### config.mk
export PLATFORM = ihp-sg13g2
export DESIGN_NAME = shot_sequencer_flat
export DESIGN_NICKNAME = d
export VERILOG_FILES = /design/src/rtl/shot_pkg.sv /design/src/rtl/shot_sequencer_if.sv /design/src/rtl/shot_dir_lut.sv /design/src/rtl/shot_sequencer.sv /design/src/flat_wrapper.sv
export SDC_FILE = /design/constraint.sdc
export NUM_CORES = 1
export LEC_CHECK = 0
export BUFFER_PORTS_ARGS = -buffer_cell sg13g2_buf_4
export CAP_MARGIN = 10
export CELL_PAD_IN_SITES_DETAIL_PLACEMENT = 1
export CELL_PAD_IN_SITES_GLOBAL_PLACEMENT = 1
export CORE_MARGIN = 20
export CORE_UTILIZATION = 43
export CTS_CLUSTER_DIAMETER = 50
export DETAILED_ROUTE_END_ITERATION = 16
export PLACE_DENSITY = 0.81
export SLEW_MARGIN = 10
export SYNTH_ARGS = -nofsm -noshare
export SYNTH_HDL_FRONTEND = slang
export SYNTH_SLANG_ARGS = --single-unit
### constraint.sdc
create_clock -name clk -period 2.9 [get_ports clk]
set_input_delay 0.58 -clock clk [delete_from_list [all_inputs] [get_ports clk]]
set_output_delay 0.58 -clock clk [all_outputs]
set_load 0.005 [all_outputs]
### src/rtl/shot_pkg.sv
// Shared types, constants and the launch-speed scaling helper for the shot sequencer.
package shot_pkg;

   localparam int ANGLE_STEPS   = 16;
   localparam int DIR_FRAC_BITS = 6;
   localparam int ANGLE_W       = $clog2(ANGLE_STEPS);

   typedef enum logic [2:0] {
      S_AIM      = 3'd0,
      S_CHARGE   = 3'd1,
      S_FIRE     = 3'd2,
      S_ROLLING  = 3'd3,
      S_TURN_END = 3'd4
   } seq_state_t;

   // power (unsigned) times a Q6 direction component, floored back to pixels/64.
   function automatic logic signed [10:0] shot_scale(input logic [7:0] pw,
                                                     input logic signed [7:0] dir);
      logic signed [16:0] prod;
      prod = 17'(signed'({1'b0, pw})) * 17'(dir);
      return 11'(prod >>> DIR_FRAC_BITS);
   endfunction

endpackage

### src/rtl/shot_sequencer_if.sv
// Keypad / ball-motion side signals of the shot sequencer.
interface shot_sequencer_if;

   logic                            startOfFrame;
   logic                            keyRotL;
   logic                            keyRotR;
   logic                            keyShoot;
   logic signed [10:0]              ballXspeed;
   logic signed [10:0]              ballYspeed;
   logic [shot_pkg::ANGLE_W-1:0]    angleIdx;
   logic [7:0]                      power;
   logic                            loadSpeed;
   logic signed [10:0]              shotXspeed;
   logic signed [10:0]              shotYspeed;
   logic                            forceStop;
   logic                            rolling;
   logic                            player;
   logic [7:0]                      shotCount;
   logic [2:0]                      seqState;

   modport master (
      input  startOfFrame, keyRotL, keyRotR, keyShoot, ballXspeed, ballYspeed,
      output angleIdx, power, loadSpeed, shotXspeed, shotYspeed, forceStop,
             rolling, player, shotCount, seqState
   );

   modport slave (
      output startOfFrame, keyRotL, keyRotR, keyShoot, ballXspeed, ballYspeed,
      input  angleIdx, power, loadSpeed, shotXspeed, shotYspeed, forceStop,
             rolling, player, shotCount, seqState
   );

endinterface

### src/rtl/shot_dir_lut.sv
// Aim index to Q6 unit direction: round(64*cos), round(64*sin) at k*22.5 degrees.
module shot_dir_lut
   import shot_pkg::*;
(
   input  logic [ANGLE_W-1:0] angle_idx,
   output logic signed [7:0]  dir_x,
   output logic signed [7:0]  dir_y
);

   // 16-entry direction table, counter-clockwise from +X
   always_comb begin
      dir_x = 8'sd0;
      dir_y = 8'sd0;
      case (angle_idx)
         4'd0:  begin dir_x =  8'sd64; dir_y =  8'sd0;  end
         4'd1:  begin dir_x =  8'sd59; dir_y =  8'sd24; end
         4'd2:  begin dir_x =  8'sd45; dir_y =  8'sd45; end
         4'd3:  begin dir_x =  8'sd24; dir_y =  8'sd59; end
         4'd4:  begin dir_x =  8'sd0;  dir_y =  8'sd64; end
         4'd5:  begin dir_x = -8'sd24; dir_y =  8'sd59; end
         4'd6:  begin dir_x = -8'sd45; dir_y =  8'sd45; end
         4'd7:  begin dir_x = -8'sd59; dir_y =  8'sd24; end
         4'd8:  begin dir_x = -8'sd64; dir_y =  8'sd0;  end
         4'd9:  begin dir_x = -8'sd59; dir_y = -8'sd24; end
         4'd10: begin dir_x = -8'sd45; dir_y = -8'sd45; end
         4'd11: begin dir_x = -8'sd24; dir_y = -8'sd59; end
         4'd12: begin dir_x =  8'sd0;  dir_y = -8'sd64; end
         4'd13: begin dir_x =  8'sd24; dir_y = -8'sd59; end
         4'd14: begin dir_x =  8'sd45; dir_y = -8'sd45; end
         4'd15: begin dir_x =  8'sd59; dir_y = -8'sd24; end
         default: begin dir_x = 8'sd0; dir_y = 8'sd0; end
      endcase
   end

endmodule

### src/rtl/shot_sequencer.sv
// Turn-level controller: aim, charge, fire, watch the ball settle, hand over the turn.
//
// state      | meaning
// -----------+-----------------------------------------------------------
// S_AIM      | rotate keys move the aim, shoot rise starts charging
// S_CHARGE   | power ramps per frame, shoot release fires (or cancels at 0)
// S_FIRE     | one cycle, loadSpeed pulses with the launch speeds
// S_ROLLING  | wait for SETTLE_FRAMES still frames or the rolling timeout
// S_TURN_END | one cycle, toggle player and count the shot
module shot_sequencer
   import shot_pkg::*;
#(
   parameter int MAX_POWER       = 240,
   parameter int POWER_STEP      = 8,
   parameter int SETTLE_FRAMES   = 15,
   parameter int MAX_ROLL_FRAMES = 600
)(
   input  logic              clk,
   input  logic              resetN,
   shot_sequencer_if.master  bus
);

   localparam int ROLL_W   = $clog2(MAX_ROLL_FRAMES + 1);
   localparam int SETTLE_W = $clog2(SETTLE_FRAMES + 1);

   seq_state_t           state_q, state_d;
   logic [ANGLE_W-1:0]   angle_q, angle_d;
   logic [7:0]           power_q, power_d;
   logic                 player_q, player_d;
   logic [7:0]           shot_cnt_q, shot_cnt_d;
   logic                 load_q, load_d;
   logic                 force_q, force_d;
   logic                 rolling_q, rolling_d;
   logic signed [10:0]   shot_x_q, shot_x_d;
   logic signed [10:0]   shot_y_q, shot_y_d;
   logic [ROLL_W-1:0]    roll_q, roll_d;
   logic [SETTLE_W-1:0]  settle_q, settle_d;
   logic [2:0]           key_q, key_d;

   logic signed [7:0]    dir_x, dir_y;
   logic                 rise_l, rise_r, rise_s, fall_s, speed_zero;
   logic [8:0]           power_inc;

   shot_dir_lut u_dir_lut (
      .angle_idx (angle_q),
      .dir_x     (dir_x),
      .dir_y     (dir_y)
   );

   // key_q holds last cycle's keys {rotL, rotR, shoot}; edges compare raw input against it
   assign key_d      = {bus.keyRotL, bus.keyRotR, bus.keyShoot};
   assign rise_l     = bus.keyRotL  & ~key_q[2];
   assign rise_r     = bus.keyRotR  & ~key_q[1];
   assign rise_s     = bus.keyShoot & ~key_q[0];
   assign fall_s     = ~bus.keyShoot & key_q[0];
   assign speed_zero = (bus.ballXspeed == 11'sd0) && (bus.ballYspeed == 11'sd0);
   assign power_inc  = {1'b0, power_q} + 9'(POWER_STEP);

   // Next-state and next-output computation; outputs are registered so they line up with state_q
   always_comb begin
      state_d    = state_q;
      angle_d    = angle_q;
      power_d    = power_q;
      player_d   = player_q;
      shot_cnt_d = shot_cnt_q;
      roll_d     = roll_q;
      settle_d   = settle_q;
      force_d    = 1'b0;
      load_d     = 1'b0;
      shot_x_d   = 11'sd0;
      shot_y_d   = 11'sd0;

      case (state_q)
         S_AIM: begin
            if (rise_l && !rise_r)
               angle_d = angle_q + 1'b1;
            else if (rise_r && !rise_l)
               angle_d = angle_q - 1'b1;
            if (rise_s) begin
               power_d = 8'd0;
               state_d = S_CHARGE;
            end
         end
         S_CHARGE: begin
            if (bus.startOfFrame)
               power_d = (power_inc > 9'(MAX_POWER)) ? 8'(MAX_POWER) : power_inc[7:0];
            // release decision deliberately uses the pre-increment power
            if (fall_s)
               state_d = (power_q == 8'd0) ? S_AIM : S_FIRE;
         end
         S_FIRE: begin
            state_d  = S_ROLLING;
            roll_d   = ROLL_W'(MAX_ROLL_FRAMES);
            settle_d = SETTLE_W'(SETTLE_FRAMES);
         end
         S_ROLLING: begin
            if (bus.startOfFrame) begin
               roll_d   = roll_q - 1'b1;
               settle_d = speed_zero ? settle_q - 1'b1 : SETTLE_W'(SETTLE_FRAMES);
               if (speed_zero && settle_q == SETTLE_W'(1)) begin
                  state_d = S_TURN_END;
               end else if (roll_q == ROLL_W'(1)) begin
                  force_d = 1'b1;
                  state_d = S_TURN_END;
               end
            end
         end
         S_TURN_END: begin
            player_d = ~player_q;
            if (shot_cnt_q != 8'hFF)
               shot_cnt_d = shot_cnt_q + 8'd1;
            power_d = 8'd0;
            state_d = S_AIM;
         end
         default: state_d = S_AIM;
      endcase

      if (state_d == S_FIRE) begin
         load_d   = 1'b1;
         shot_x_d = shot_scale(power_d, dir_x);
         shot_y_d = shot_scale(power_d, dir_y);
      end
      rolling_d = (state_d == S_ROLLING);
   end

   // State and output registers
   always_ff @(posedge clk or negedge resetN) begin
      if (!resetN) begin
         state_q    <= S_AIM;
         angle_q    <= '0;
         power_q    <= '0;
         player_q   <= 1'b0;
         shot_cnt_q <= '0;
         load_q     <= 1'b0;
         force_q    <= 1'b0;
         rolling_q  <= 1'b0;
         shot_x_q   <= '0;
         shot_y_q   <= '0;
         roll_q     <= '0;
         settle_q   <= '0;
         key_q      <= '0;
      end else begin
         state_q    <= state_d;
         angle_q    <= angle_d;
         power_q    <= power_d;
         player_q   <= player_d;
         shot_cnt_q <= shot_cnt_d;
         load_q     <= load_d;
         force_q    <= force_d;
         rolling_q  <= rolling_d;
         shot_x_q   <= shot_x_d;
         shot_y_q   <= shot_y_d;
         roll_q     <= roll_d;
         settle_q   <= settle_d;
         key_q      <= key_d;
      end
   end

   assign bus.angleIdx   = angle_q;
   assign bus.power      = power_q;
   assign bus.loadSpeed  = load_q;
   assign bus.shotXspeed = shot_x_q;
   assign bus.shotYspeed = shot_y_q;
   assign bus.forceStop  = force_q;
   assign bus.rolling    = rolling_q;
   assign bus.player     = player_q;
   assign bus.shotCount  = shot_cnt_q;
   assign bus.seqState   = state_q;

endmodule
### src/flat_wrapper.sv
// flat-port wrapper written by rule: the top's interface ports become plain ports
module shot_sequencer_flat import shot_pkg::*;
#(
   parameter int MAX_POWER       = 240,
   parameter int POWER_STEP      = 8,
   parameter int SETTLE_FRAMES   = 15,
   parameter int MAX_ROLL_FRAMES = 600
)
  (clk, resetN, bus_startOfFrame, bus_keyRotL, bus_keyRotR, bus_keyShoot, bus_ballXspeed, bus_ballYspeed, bus_angleIdx, bus_power, bus_loadSpeed, bus_shotXspeed, bus_shotYspeed, bus_forceStop, bus_rolling, bus_player, bus_shotCount, bus_seqState);
  shot_sequencer_if bus_i ();
  input  logic clk;
  input  logic resetN;
  input wire logic [$bits(bus_i.startOfFrame)-1:0] bus_startOfFrame;
  input wire logic [$bits(bus_i.keyRotL)-1:0] bus_keyRotL;
  input wire logic [$bits(bus_i.keyRotR)-1:0] bus_keyRotR;
  input wire logic [$bits(bus_i.keyShoot)-1:0] bus_keyShoot;
  input wire logic [$bits(bus_i.ballXspeed)-1:0] bus_ballXspeed;
  input wire logic [$bits(bus_i.ballYspeed)-1:0] bus_ballYspeed;
  output wire logic [$bits(bus_i.angleIdx)-1:0] bus_angleIdx;
  output wire logic [$bits(bus_i.power)-1:0] bus_power;
  output wire logic [$bits(bus_i.loadSpeed)-1:0] bus_loadSpeed;
  output wire logic [$bits(bus_i.shotXspeed)-1:0] bus_shotXspeed;
  output wire logic [$bits(bus_i.shotYspeed)-1:0] bus_shotYspeed;
  output wire logic [$bits(bus_i.forceStop)-1:0] bus_forceStop;
  output wire logic [$bits(bus_i.rolling)-1:0] bus_rolling;
  output wire logic [$bits(bus_i.player)-1:0] bus_player;
  output wire logic [$bits(bus_i.shotCount)-1:0] bus_shotCount;
  output wire logic [$bits(bus_i.seqState)-1:0] bus_seqState;
  assign bus_i.startOfFrame = bus_startOfFrame;
  assign bus_i.keyRotL = bus_keyRotL;
  assign bus_i.keyRotR = bus_keyRotR;
  assign bus_i.keyShoot = bus_keyShoot;
  assign bus_i.ballXspeed = bus_ballXspeed;
  assign bus_i.ballYspeed = bus_ballYspeed;
  assign bus_angleIdx = bus_i.angleIdx;
  assign bus_power = bus_i.power;
  assign bus_loadSpeed = bus_i.loadSpeed;
  assign bus_shotXspeed = bus_i.shotXspeed;
  assign bus_shotYspeed = bus_i.shotYspeed;
  assign bus_forceStop = bus_i.forceStop;
  assign bus_rolling = bus_i.rolling;
  assign bus_player = bus_i.player;
  assign bus_shotCount = bus_i.shotCount;
  assign bus_seqState = bus_i.seqState;
  shot_sequencer #(.MAX_POWER(MAX_POWER), .POWER_STEP(POWER_STEP), .SETTLE_FRAMES(SETTLE_FRAMES), .MAX_ROLL_FRAMES(MAX_ROLL_FRAMES)) u_core (.clk(clk), .resetN(resetN), .bus(bus_i));
endmodule
==> flow_metrics.py, run 1 <==
metrics = {
    "detailed_routing": {
        "route.metal4.wl_um": 9421,
        "route.metal3.wl_um": 21180,
        "drc": 0,
        "routed_wl_um": 59820,
        "drtIter0Drc": 1266,
        "wl_metal2_um": 29040,
        "vias": 12320,
        "wl_per_cell_um": 34.48,
        "ant_nets": 0,
        "vias_per_cell": 7.100,
        "first_pass_iters": 5,
    },
    "yosys": {
        "synth_cell_types": 35,
        "netlist_instances": 1224,
        "yosys_warnings": 1,
        "syn_area_mm2": 0.01489,
        "synth-seq-cells": 62,
        "synth_top_flop_cell": "dfrbpq_1",
        "syn_area_per_cell_um2": 12.16,
        "yosysSeqAreaShare": 0.2040,
        "synth.area.top_cells": "dfrbpq_1 (20%), xnor2_1 (12%), nor2_1 (7.0%), a21oi_1 (6.1%), o21ai_1 (5.9%)",
        "synth_top_area_frac": 0.2040,
        "synth_largest_area_cell": "dfrbpq_1",
        "synth.most_common_cell": "nor2_1",
        "synth_top_cells_by_count": "nor2_1 (143), xnor2_1 (120), nand2_1 (106)",
        "syn_nets": 1252,
    },
    "worst_hold_path": {
        "hold_end": "u_core.bus.player$_DFFE_PN0P_",
        "hold_start": "u_core.bus.player$_DFFE_PN0P_",
        "hold_depth": 1,
        "hold_class": "reg -> reg",
    },
    "timing": {
        "fmax_mhz": 310.0,
        "slew_viol_final": 0,
        "timing.slew.headroom": 0.8478,
        "worst_pin_slew_ns": 0.3817,
        "hold_viol": 0,
        "setup_slack_ns": -0.3260,
        "fin_hold_ws_ns": 0.2892,
        "setup_violations": 10,
        "fanout_violations": 1,
        "period_share": 1.112,
        "finClkSkew_ns": 0.007498,
        "period_minus_slack_ns": 3.226,
        "rsz0062_at_grt": "true",
    },
    "status": {
        "status": "complete, but fails checks",
        "violations": "fanout limit, setup timing",
    },
    "placed_design": {
        "gp_congestion": 0.5332,
        "pre_cts_ws_ns": -0.4439,
        "port_buffers": 76,
        "post-dp-hpwl_um": 38710,
    },
    "floorplan": {
        "core_area_mm2": 0.03370,
        "io_pins": 77,
        "start_util": 0.4418,
        "rows": 48,
        "die_h_um": 226.1,
        "dieWidth_um": 226.1,
        "taps": 0,
        "design.die.area_mm2": 0.05111,
    },
    "cts": {
        "cts.clk_slew.worst_paths_ns": 0.03,
        "root_buffer": "buf_8",
        "cts_buffer_depth": 2,
        "cts_tree": "built",
        "numCtsBuffers": 17,
        "hold_buffers": 0,
        "clock_sinks": 62,
        "clkLatencyLatePin_ns": 0.31,
        "h-tree-depth": 4,
    },
    "run": {
        "maxCapViolCount": 0,
    },
    "grt": {
        "grt_max_degree": 17,
        "grt_pass1_vias": 11240,
        "grt_overflow_total": 0,
        "antenna_found_initial": 0,
        "grt_util_all_layers": 0.1408,
        "grt_pass1_wl_um": 82890,
    },
    "finish": {
        "syn_to_final_growth_pct": 36.34,
        "drive_gt1_frac": 0.1493,
        "diodes": 0,
        "layout.nets": 1763,
    },
    "critical_path": {
        "cp_max_fo": 6,
        "path_class": "reg -> reg",
        "r2r_start": "u_core.bus.angleIdx[0]$_DFFE_PN0P_",
        "required_ns": 3.08,
        "crit_path_start_kind": "flip-flop",
        "arrival_ns": 3.41,
        "worstReg2RegEnd": "u_core.bus.shotYspeed[6]$_DFF_PN0_",
        "end_kind": "flip-flop",
        "rrSetupSlack_ns": -0.33,
        "r2r_cells": 19,
        "startpoint": "u_core.bus.angleIdx[0]$_DFFE_PN0P_",
    },
}
-- cell type report --
type	instances	area, um^2
sequential	62	3046
inverter	35	205.0
multi-input combinational	1029	10840
clock inverter	2	10.89
fill	2598	13400
timing repair buffer	590	5443
clock buffer	17	749.3
-- worst max path at each step --
| stage | slack [ns] | end | cells after the start |
|---|---|---|---|
| final | -0.33 | u_core.bus.shotYspeed[6]$_DFF_PN0_ | 19 |
| after global routing | -0.46 | u_core.bus.shotYspeed[7]$_DFF_PN0_ | 20 |
| after CTS | -0.07 | u_core.bus.shotYspeed[6]$_DFF_PN0_ | 20 |
| after detailed placement | -0.44 | u_core.bus.shotYspeed[7]$_DFF_PN0_ | 19 |
| after global placement | -0.35 | u_core.bus.shotYspeed[5]$_DFF_PN0_ | 20 |
| after floorplan | -0.13 | u_core.bus.shotYspeed[7]$_DFF_PN0_ | 21 |
-- metal layers --
metal,share of wire,up-vias,GRT usage
Metal3,0.35,1135,0.1803
Metal2,0.49,5866,0.3809
Metal5,0.0028,-,0
Metal4,0.16,29,0.02851
Metal1,-,5288,-
-- per-stage QoR --
stage	cell area (um^2)	utilization	cells	setup TNS, ns
5_1_grt	20300	0.6023	1735	-4.190
6_report	20300	0.6023	1735	-2.313
3_3_place_gp	18480	0.5484	1649	-2.647
4_1_cts	19810	0.5879	1707	-0.2821
3_5_place_dp	18480	0.5484	1649	-4.277
2_1_floorplan	14930	-	1224	-0.4516
-- cells by family (layout without fill, tap and decap cells) --
family	Yosys count	in the layout	share of synthesized area
simple gates	533	533	0.3120
xor+xnor	166	166	0.1618
compound gates	315	315	0.2203
flops	62	62	0.2040
buf+inv	133	644	0.08361
mux	15	15	0.01828
-- layout by cell type, fill, tap and decap left out, drive strengths merged --
cell type  instances
nor2b             21
o21ai             97
and4               4
a21o              47
nor4              19
dfrbpq            62
buf              607
nor3              45
or2               24
mux2              15
nand3             47
nor2             146
xor2              46
or3               12
nand3b             7
a221oi            30
nand4             12
and2              40
a22oi             37
nand2            109
inv               37
a21oi            104
and3              11
xnor2            120
or4                5
nand2b            31
-- state kept, by name, summed over array words and instances, names as in the netlist, 3 cells and up --
signal / count
u_core.bus.shotXspeed: 9
u_core.bus.shotCount: 8
u_core.settle_q: 4
u_core.bus.angleIdx: 4
u_core.bus.seqState: 3
u_core.roll_q: 10
u_core.bus.shotYspeed: 9
u_core.key_q: 3
u_core.bus.power: 8
-- critical path, stage by stage (launching register included) --
cell and delay (ns):
dfrbpq_1 0.22, buf_1 0.19, nand2_1 0.24, a22oi_1 0.28
and2_1 0.16, nor2_1 0.08, nor2_1 0.13, a21o_1 0.17
xor2_1 0.20, buf_2 0.14, xnor2_1 0.13, xnor2_1 0.11
buf_2 0.13, o21ai_1 0.15, nand2_2 0.15, o21ai_1 0.16
a221oi_1 0.13, a21o_1 0.14, nand3_1 0.04, mux2_1 0.16
-- timing repair --
item,4_1_cts,5_1_grt
resized for setup,48,57
endpoints found under the setup margin,10,12
pin swaps,59,64
gates cloned,0,0
setup buffers,39,36
Power of run 1 is left out: the tool's default activity adds up to more than one toggle a clock period on the data nets, which glitch-free logic cannot reach.
==> run 2, diff against run 1 <==
--- a/config.mk
+++ b/config.mk
@@ -9,7 +9,7 @@
 export CAP_MARGIN = 10
 export CELL_PAD_IN_SITES_DETAIL_PLACEMENT = 1
 export CELL_PAD_IN_SITES_GLOBAL_PLACEMENT = 1
-export CORE_MARGIN = 20
+export CORE_MARGIN = 30
 export CORE_UTILIZATION = 43
 export CTS_CLUSTER_DIAMETER = 50
 export DETAILED_ROUTE_END_ITERATION = 16
==> flow_metrics.py, run 2 (same netlist as run 1, synthesis figures left out) <==
metrics = {
    "timing": {
        "fmax_mhz": 290.7,
        "period_share": 1.186,
        "period_minus_slack_ns": 3.440,
        "setup_violations": 12,
        "setup_slack_ns": -0.5397,
        "hold_viol": 0,
        "finClkSkew_ns": 0.005704,
        "worst_pin_slew_ns": 0.3687,
        "rsz0062_at_grt": "true",
        "timing.slew.headroom": 0.8530,
        "slew_viol_final": 0,
        "fanout_violations": 1,
    },
    "detailed_routing": {
        "drtIter0Drc": 1061,
        "wl_metal2_um": 29350,
        "wl_per_cell_um": 33.85,
        "top_layer": "Metal5",
        "first_pass_iters": 5,
        "vias": 11840,
        "vias_per_cell": 6.849,
        "routed_wl_um": 58530,
        "route.metal4.wl_um": 7727,
        "route.metal3.wl_um": 21240,
        "drc": 0,
        "ant_nets": 0,
    },
    "critical_path": {
        "rrSetupSlack_ns": -0.54,
        "end_kind": "flip-flop",
        "crit_buf_inv": 10,
        "cp_max_fo": 5,
        "r2r_cells": 19,
        "arrival_ns": 3.62,
        "crit_end": "u_core.bus.shotYspeed[5]$_DFF_PN0_",
        "worstReg2RegEnd": "u_core.bus.shotYspeed[5]$_DFF_PN0_",
        "critPathMaxStageDelay_ns": 0.30,
        "required_ns": 3.08,
        "r2r_start": "u_core.bus.power[3]$_DFF_PN0_",
        "startpoint": "bus_startOfFrame",
        "crit_path_start_kind": "input port",
        "crit_chain": "buf_16 -> nand4_1 -> buf_2 -> nor3_2 -> buf_1 -> a21oi_1 -> a221oi_1 -> a21oi_2 -> xnor2_1 -> buf_1 -> buf_1 -> buf_1 -> buf_1 -> buf_1 -> a21oi_1 -> nor2_2 -> xnor2_1 -> xor2_1 -> buf_1 -> buf_1 -> a22oi_1 -> o21ai_1 -> xor2_1 -> nor2_1",
        "cp.depth": 24,
        "cp_slowest_cell": "xor2_1",
        "critPathTopFamily": "buffers and inverters",
        "crit_top_cell": "buf_1",
        "path_class": "in -> reg",
    },
    "worst_hold_path": {
        "hold_start": "u_core.bus.player$_DFFE_PN0P_",
        "hold_class": "reg -> reg",
        "hold_depth": 1,
    },
    "floorplan": {
        "die_h_um": 246.1,
        "io_pins": 77,
        "dieWidth_um": 246.1,
        "start_util": 0.4327,
        "taps": 0,
        "design.die.area_mm2": 0.06056,
        "rows": 49,
        "core_area_mm2": 0.03441,
    },
    "finish": {
        "top_register": "u_core.roll_q",
        "mostFrequentLayoutCell": "buf_1",
        "syn_to_final_growth_pct": 36.06,
        "final_cell_mix": "buf_1 (411), nor2_1 (133), xnor2_1 (120), nand2_1 (99), o21ai_1 (97)",
        "largest_reg_flops": 10,
        "drive_gt1_frac": 0.1475,
        "diodes": 0,
        "layout.nets": 1757,
    },
    "placed_design": {
        "port_buffers": 76,
        "gp_congestion": 0.5609,
        "pre_cts_ws_ns": -0.5207,
        "post-dp-hpwl_um": 38910,
    },
    "status": {
        "violations": "fanout limit, setup timing",
        "status": "complete, but fails checks",
    },
    "grt": {
        "antenna_found_initial": 0,
        "grt_pass1_wl_um": 83110,
        "grt_util_all_layers": 0.1172,
        "grt_overflow_total": 0,
        "grt_max_degree": 17,
        "grt_pass1_vias": 11140,
    },
    "run": {
        "maxCapViolCount": 0,
    },
    "cts": {
        "cts_buffer_depth": 2,
        "numCtsBuffers": 17,
        "root_buffer": "buf_8",
        "cts_tree": "built",
        "h-tree-depth": 4,
        "cts.clk_slew.worst_paths_ns": 0.03,
        "clock_sinks": 62,
        "hold_buffers": 0,
        "clkLatencyLatePin_ns": 0.30,
    },
}
[run 2: cell types whose count changed in the layout (fill, tap and decap cells not counted), moves of 4 or more]
cell	change
buf_4	-6
a21oi_2	-5
a21oi_1	+5
buf_8	+4
buf_2	+7
buf_1	-11
[run 2: worst min-delay path by stage]
stage	endpoint	slack, ns
6_report	u_core.bus.player$_DFFE_PN0P_	0.29
5_1_grt	u_core.bus.player$_DFFE_PN0P_	0.31
3_5_place_dp	u_core.bus.player$_DFFE_PN0P_	0.28
4_1_cts	u_core.bus.player$_DFFE_PN0P_	0.29
2_1_floorplan	u_core.bus.player$_DFFE_PN0P_	0.27
3_3_place_gp	u_core.bus.player$_DFFE_PN0P_	0.27
[run 2: per-stage QoR]
stage / TNS (ns) / cells / instance area [um^2] / hold slack [ns] / util
3_5_place_dp: -4.400 / 1636 / 18430 / 0.2755 / 0.5357
3_3_place_gp: -2.535 / 1636 / 18430 / 0.2727 / 0.5357
4_1_cts: -0.4157 / 1705 / 19890 / 0.2856 / 0.5782
6_report: -3.440 / 1729 / 20260 / 0.2923 / 0.5888
2_1_floorplan: -0.4516 / 1224 / 14930 / 0.2682 / -
5_1_grt: -5.603 / 1729 / 20260 / 0.3082 / 0.5888
[run 2: layer usage]
layer / track usage / up-vias
Metal5: 0 / -
Metal4: 0.01720 / 23
Metal3: 0.1558 / 897
Metal2: 0.3154 / 5637
Metal1: - / 5285
[run 2: layout make-up]
type                    count  area, um^2
fillers                  2612       14150
multi-input cells        1029       10820
repair buffers            584        5434
flip-flops and latches     62        3041
clock buffers              17       749.3
inverters                  35       199.6
clock inverters             2       10.89
[run 2: worst register-to-register path, stage delays in order, from the launching register on]
cell	delay (ns)
dfrbpq_1	0.27
nand2_1	0.21
and2_1	0.14
a221oi_1	0.23
buf_4	0.20
and2_1	0.14
buf_1	0.18
nor2_1	0.12
a21oi_1	0.12
xnor2_1	0.12
xnor2_1	0.15
xnor2_1	0.19
xnor2_1	0.29
xor2_1	0.30
buf_1	0.12
buf_1	0.10
a22oi_1	0.10
o21ai_1	0.14
xor2_1	0.14
nor2_1	0.05
[run 2: what timing repair did]
| item | CTS | global route |
|---|---|---|
| resized for setup | 51 | 44 |
| endpoints found under the setup margin | 10 | 13 |
| pin swaps | 55 | 67 |
| setup buffers | 52 | 37 |
Power of run 2 is left out for the same reason.
==> run 3, diff against run 2 <==
==> constraint.sdc (replaced) <==
create_clock -name clk -period 2.9 [get_ports clk]
set_input_delay 0.58 -clock clk [delete_from_list [all_inputs] [get_ports clk]]
set_output_delay 0.58 -clock clk [all_outputs]
set_load 0.01 [all_outputs]
==> flow_metrics.py, run 3 (same netlist as run 1, synthesis figures left out) <==
metrics = {
    "floorplan": {
        "taps": 0,
        "io_pins": 77,
        "start_util": 0.4327,
        "rows": 49,
        "die_h_um": 246.1,
        "core_area_mm2": 0.03441,
        "design.die.area_mm2": 0.06056,
        "dieWidth_um": 246.1,
    },
    "timing": {
        "finalSetupTns_ns": -4.408,
        "period_share": 1.186,
        "fmax_mhz": 290.8,
        "rsz0062_at_grt": "true",
        "fanout_violations": 1,
        "hold_viol": 0,
        "setup_violations": 12,
        "period_minus_slack_ns": 3.439,
        "setup_slack_ns": -0.5390,
        "worst_pin_slew_ns": 0.3400,
        "slew_viol_final": 0,
        "finClkSkew_ns": 0.01418,
        "timing.slew.headroom": 0.8644,
    },
    "finish": {
        "drive_gt1_frac": 0.1760,
        "diodes": 0,
        "mostFrequentLayoutCell": "buf_1",
        "layout.nets": 1829,
        "final_cell_mix": "buf_1 (469), nor2_1 (126), xnor2_1 (120), o21ai_1 (97), nand2_1 (90)",
        "largest_reg_flops": 10,
        "syn_to_final_growth_pct": 41.36,
        "utilization": 0.6117,
        "top_register": "u_core.roll_q",
    },
    "grt": {
        "grt_util_all_layers": 0.1258,
        "grt_pass1_vias": 11400,
        "grt_overflow_total": 0,
        "grt_pass1_wl_um": 88030,
        "grt_max_degree": 17,
        "antenna_found_initial": 0,
    },
    "critical_path": {
        "r2r_cells": 20,
        "cp_max_fo": 5,
        "crit_path_start_kind": "input port",
        "end_kind": "flip-flop",
        "crit_top_cell": "xnor2_1",
        "arrival_ns": 3.63,
        "cp_slowest_cell": "nand4_1",
        "critPathTopFamily": "XOR/XNOR gates",
        "critPathMaxStageDelay_ns": 0.22,
        "path_class": "in -> reg",
        "crit_buf_inv": 5,
        "cp.depth": 21,
        "required_ns": 3.09,
        "crit_chain": "buf_16 -> buf_1 -> nand4_1 -> nor4_2 -> a221oi_1 -> buf_8 -> buf_8 -> a221oi_1 -> a21oi_2 -> xnor2_1 -> xnor2_1 -> xnor2_1 -> xnor2_1 -> xor2_1 -> buf_2 -> xor2_1 -> a21oi_1 -> a221oi_1 -> a21o_1 -> nand3_1 -> mux2_1",
    },
    "placed_design": {
        "gp_congestion": 0.5385,
        "port_buffers": 76,
        "post-dp-hpwl_um": 40050,
    },
    "cts": {
        "h-tree-depth": 4,
        "cts_buffer_depth": 2,
        "cts_tree": "built",
        "cts.clk_slew.worst_paths_ns": 0.03,
        "numCtsBuffers": 17,
        "clock_sinks": 62,
        "root_buffer": "buf_8",
        "clkLatencyLatePin_ns": 0.32,
    },
    "detailed_routing": {
        "first_pass_iters": 5,
        "ant_nets": 0,
        "drc": 0,
        "wl_per_cell_um": 37.77,
        "drtIter0Drc": 1549,
        "routed_wl_um": 68030,
        "vias_per_cell": 7.258,
        "vias": 13070,
    },
    "worst_hold_path": {
        "hold_class": "reg -> reg",
        "hold_depth": 1,
    },
    "status": {
        "status": "complete, but fails checks",
        "violations": "fanout limit, setup timing",
    },
    "run": {
        "maxCapViolCount": 0,
    },
}
run 3: cell types whose count changed in the layout (fill, tap and decap cells not counted), moves of 7 or more:
cell and change:
buf_4 +7, nand2_2 +9, buf_1 +58, buf_2 +7, a21oi_2 +11, nor2_2 +7, a21oi_1 -11, nor2_1 -7
nand2_1 -9
run 3: final timing paths:
kind / startpoint / end / slack (ns)
min reg2reg: u_core.bus.player$_DFFE_PN0P_ / u_core.bus.player$_DFFE_PN0P_ / 0.29
max: bus_startOfFrame / u_core.bus.shotYspeed[6]$_DFF_PN0_ / -0.54
min in group asynchronous: resetN / u_core.bus.power[7]$_DFF_PN0_ / 0.72
max reg2reg: u_core.bus.angleIdx[3]$_DFFE_PN0P_ / u_core.bus.shotYspeed[6]$_DFF_PN0_ / -0.51
min: u_core.bus.player$_DFFE_PN0P_ / u_core.bus.player$_DFFE_PN0P_ / 0.29
max in group asynchronous: resetN / u_core.roll_q[4]$_DFFE_PN0P_ / 1.58
run 3: worst register-to-register path, delay by kind of cell (launching register included):
| family | cells | stage delay, ns |
|---|---|---|
| AOI/OAI and AO/OA | 5 | 0.87 |
| DFF | 1 | 0.22 |
| xor gates and xnor gates | 5 | 0.87 |
| and+or+nand+nor | 5 | 0.61 |
| buffers and inverters | 4 | 0.56 |
| muxes | 1 | 0.16 |
run 3: metal layers:
layer   track usage  up-vias  wire length, um
Metal2       0.3391     6235            31730
Metal5            0        -              149
Metal3       0.1591     1387            23930
Metal1            -     5425                -
Metal4      0.02797       25            12220
run 3: area by class of cell:
cell class / instances / area (um^2)
fillers: 2600 / 13360
repair buffers: 656 / 5998
inverters: 35 / 217.7
flip-flops and latches: 62 / 3052
clock inverters: 2 / 10.89
clock buffers: 17 / 749.3
multi-input cells: 1029 / 11020
run 3: what timing repair did:
| action | in CTS | in global routing |
|---|---|---|
| pin swaps | 72 | 102 |
| hold buffers | 0 | 0 |
| endpoints found under the setup margin | 10 | 14 |
| endpoints found under the hold margin | 0 | 0 |
| gates resized for setup | 89 | 88 |
| setup buffers | 62 | 62 |
run 3: through the flow:
| step | hold WS [ns] | area (um^2) | std cells | setup WS [ns] |
|---|---|---|---|---|
| global placement | 0.2748 | 18600 | 1673 | -0.2967 |
| floorplan | 0.2799 | 14930 | 1224 | -0.1322 |
| global route | 0.3065 | 21050 | 1801 | -0.6974 |
| finish | 0.2877 | 21050 | 1801 | -0.5390 |
| CTS | 0.2851 | 20230 | 1752 | -0.1054 |
| detailed placement | 0.2772 | 18600 | 1673 | -0.5314 |
Power of run 3 is left out for the same reason.
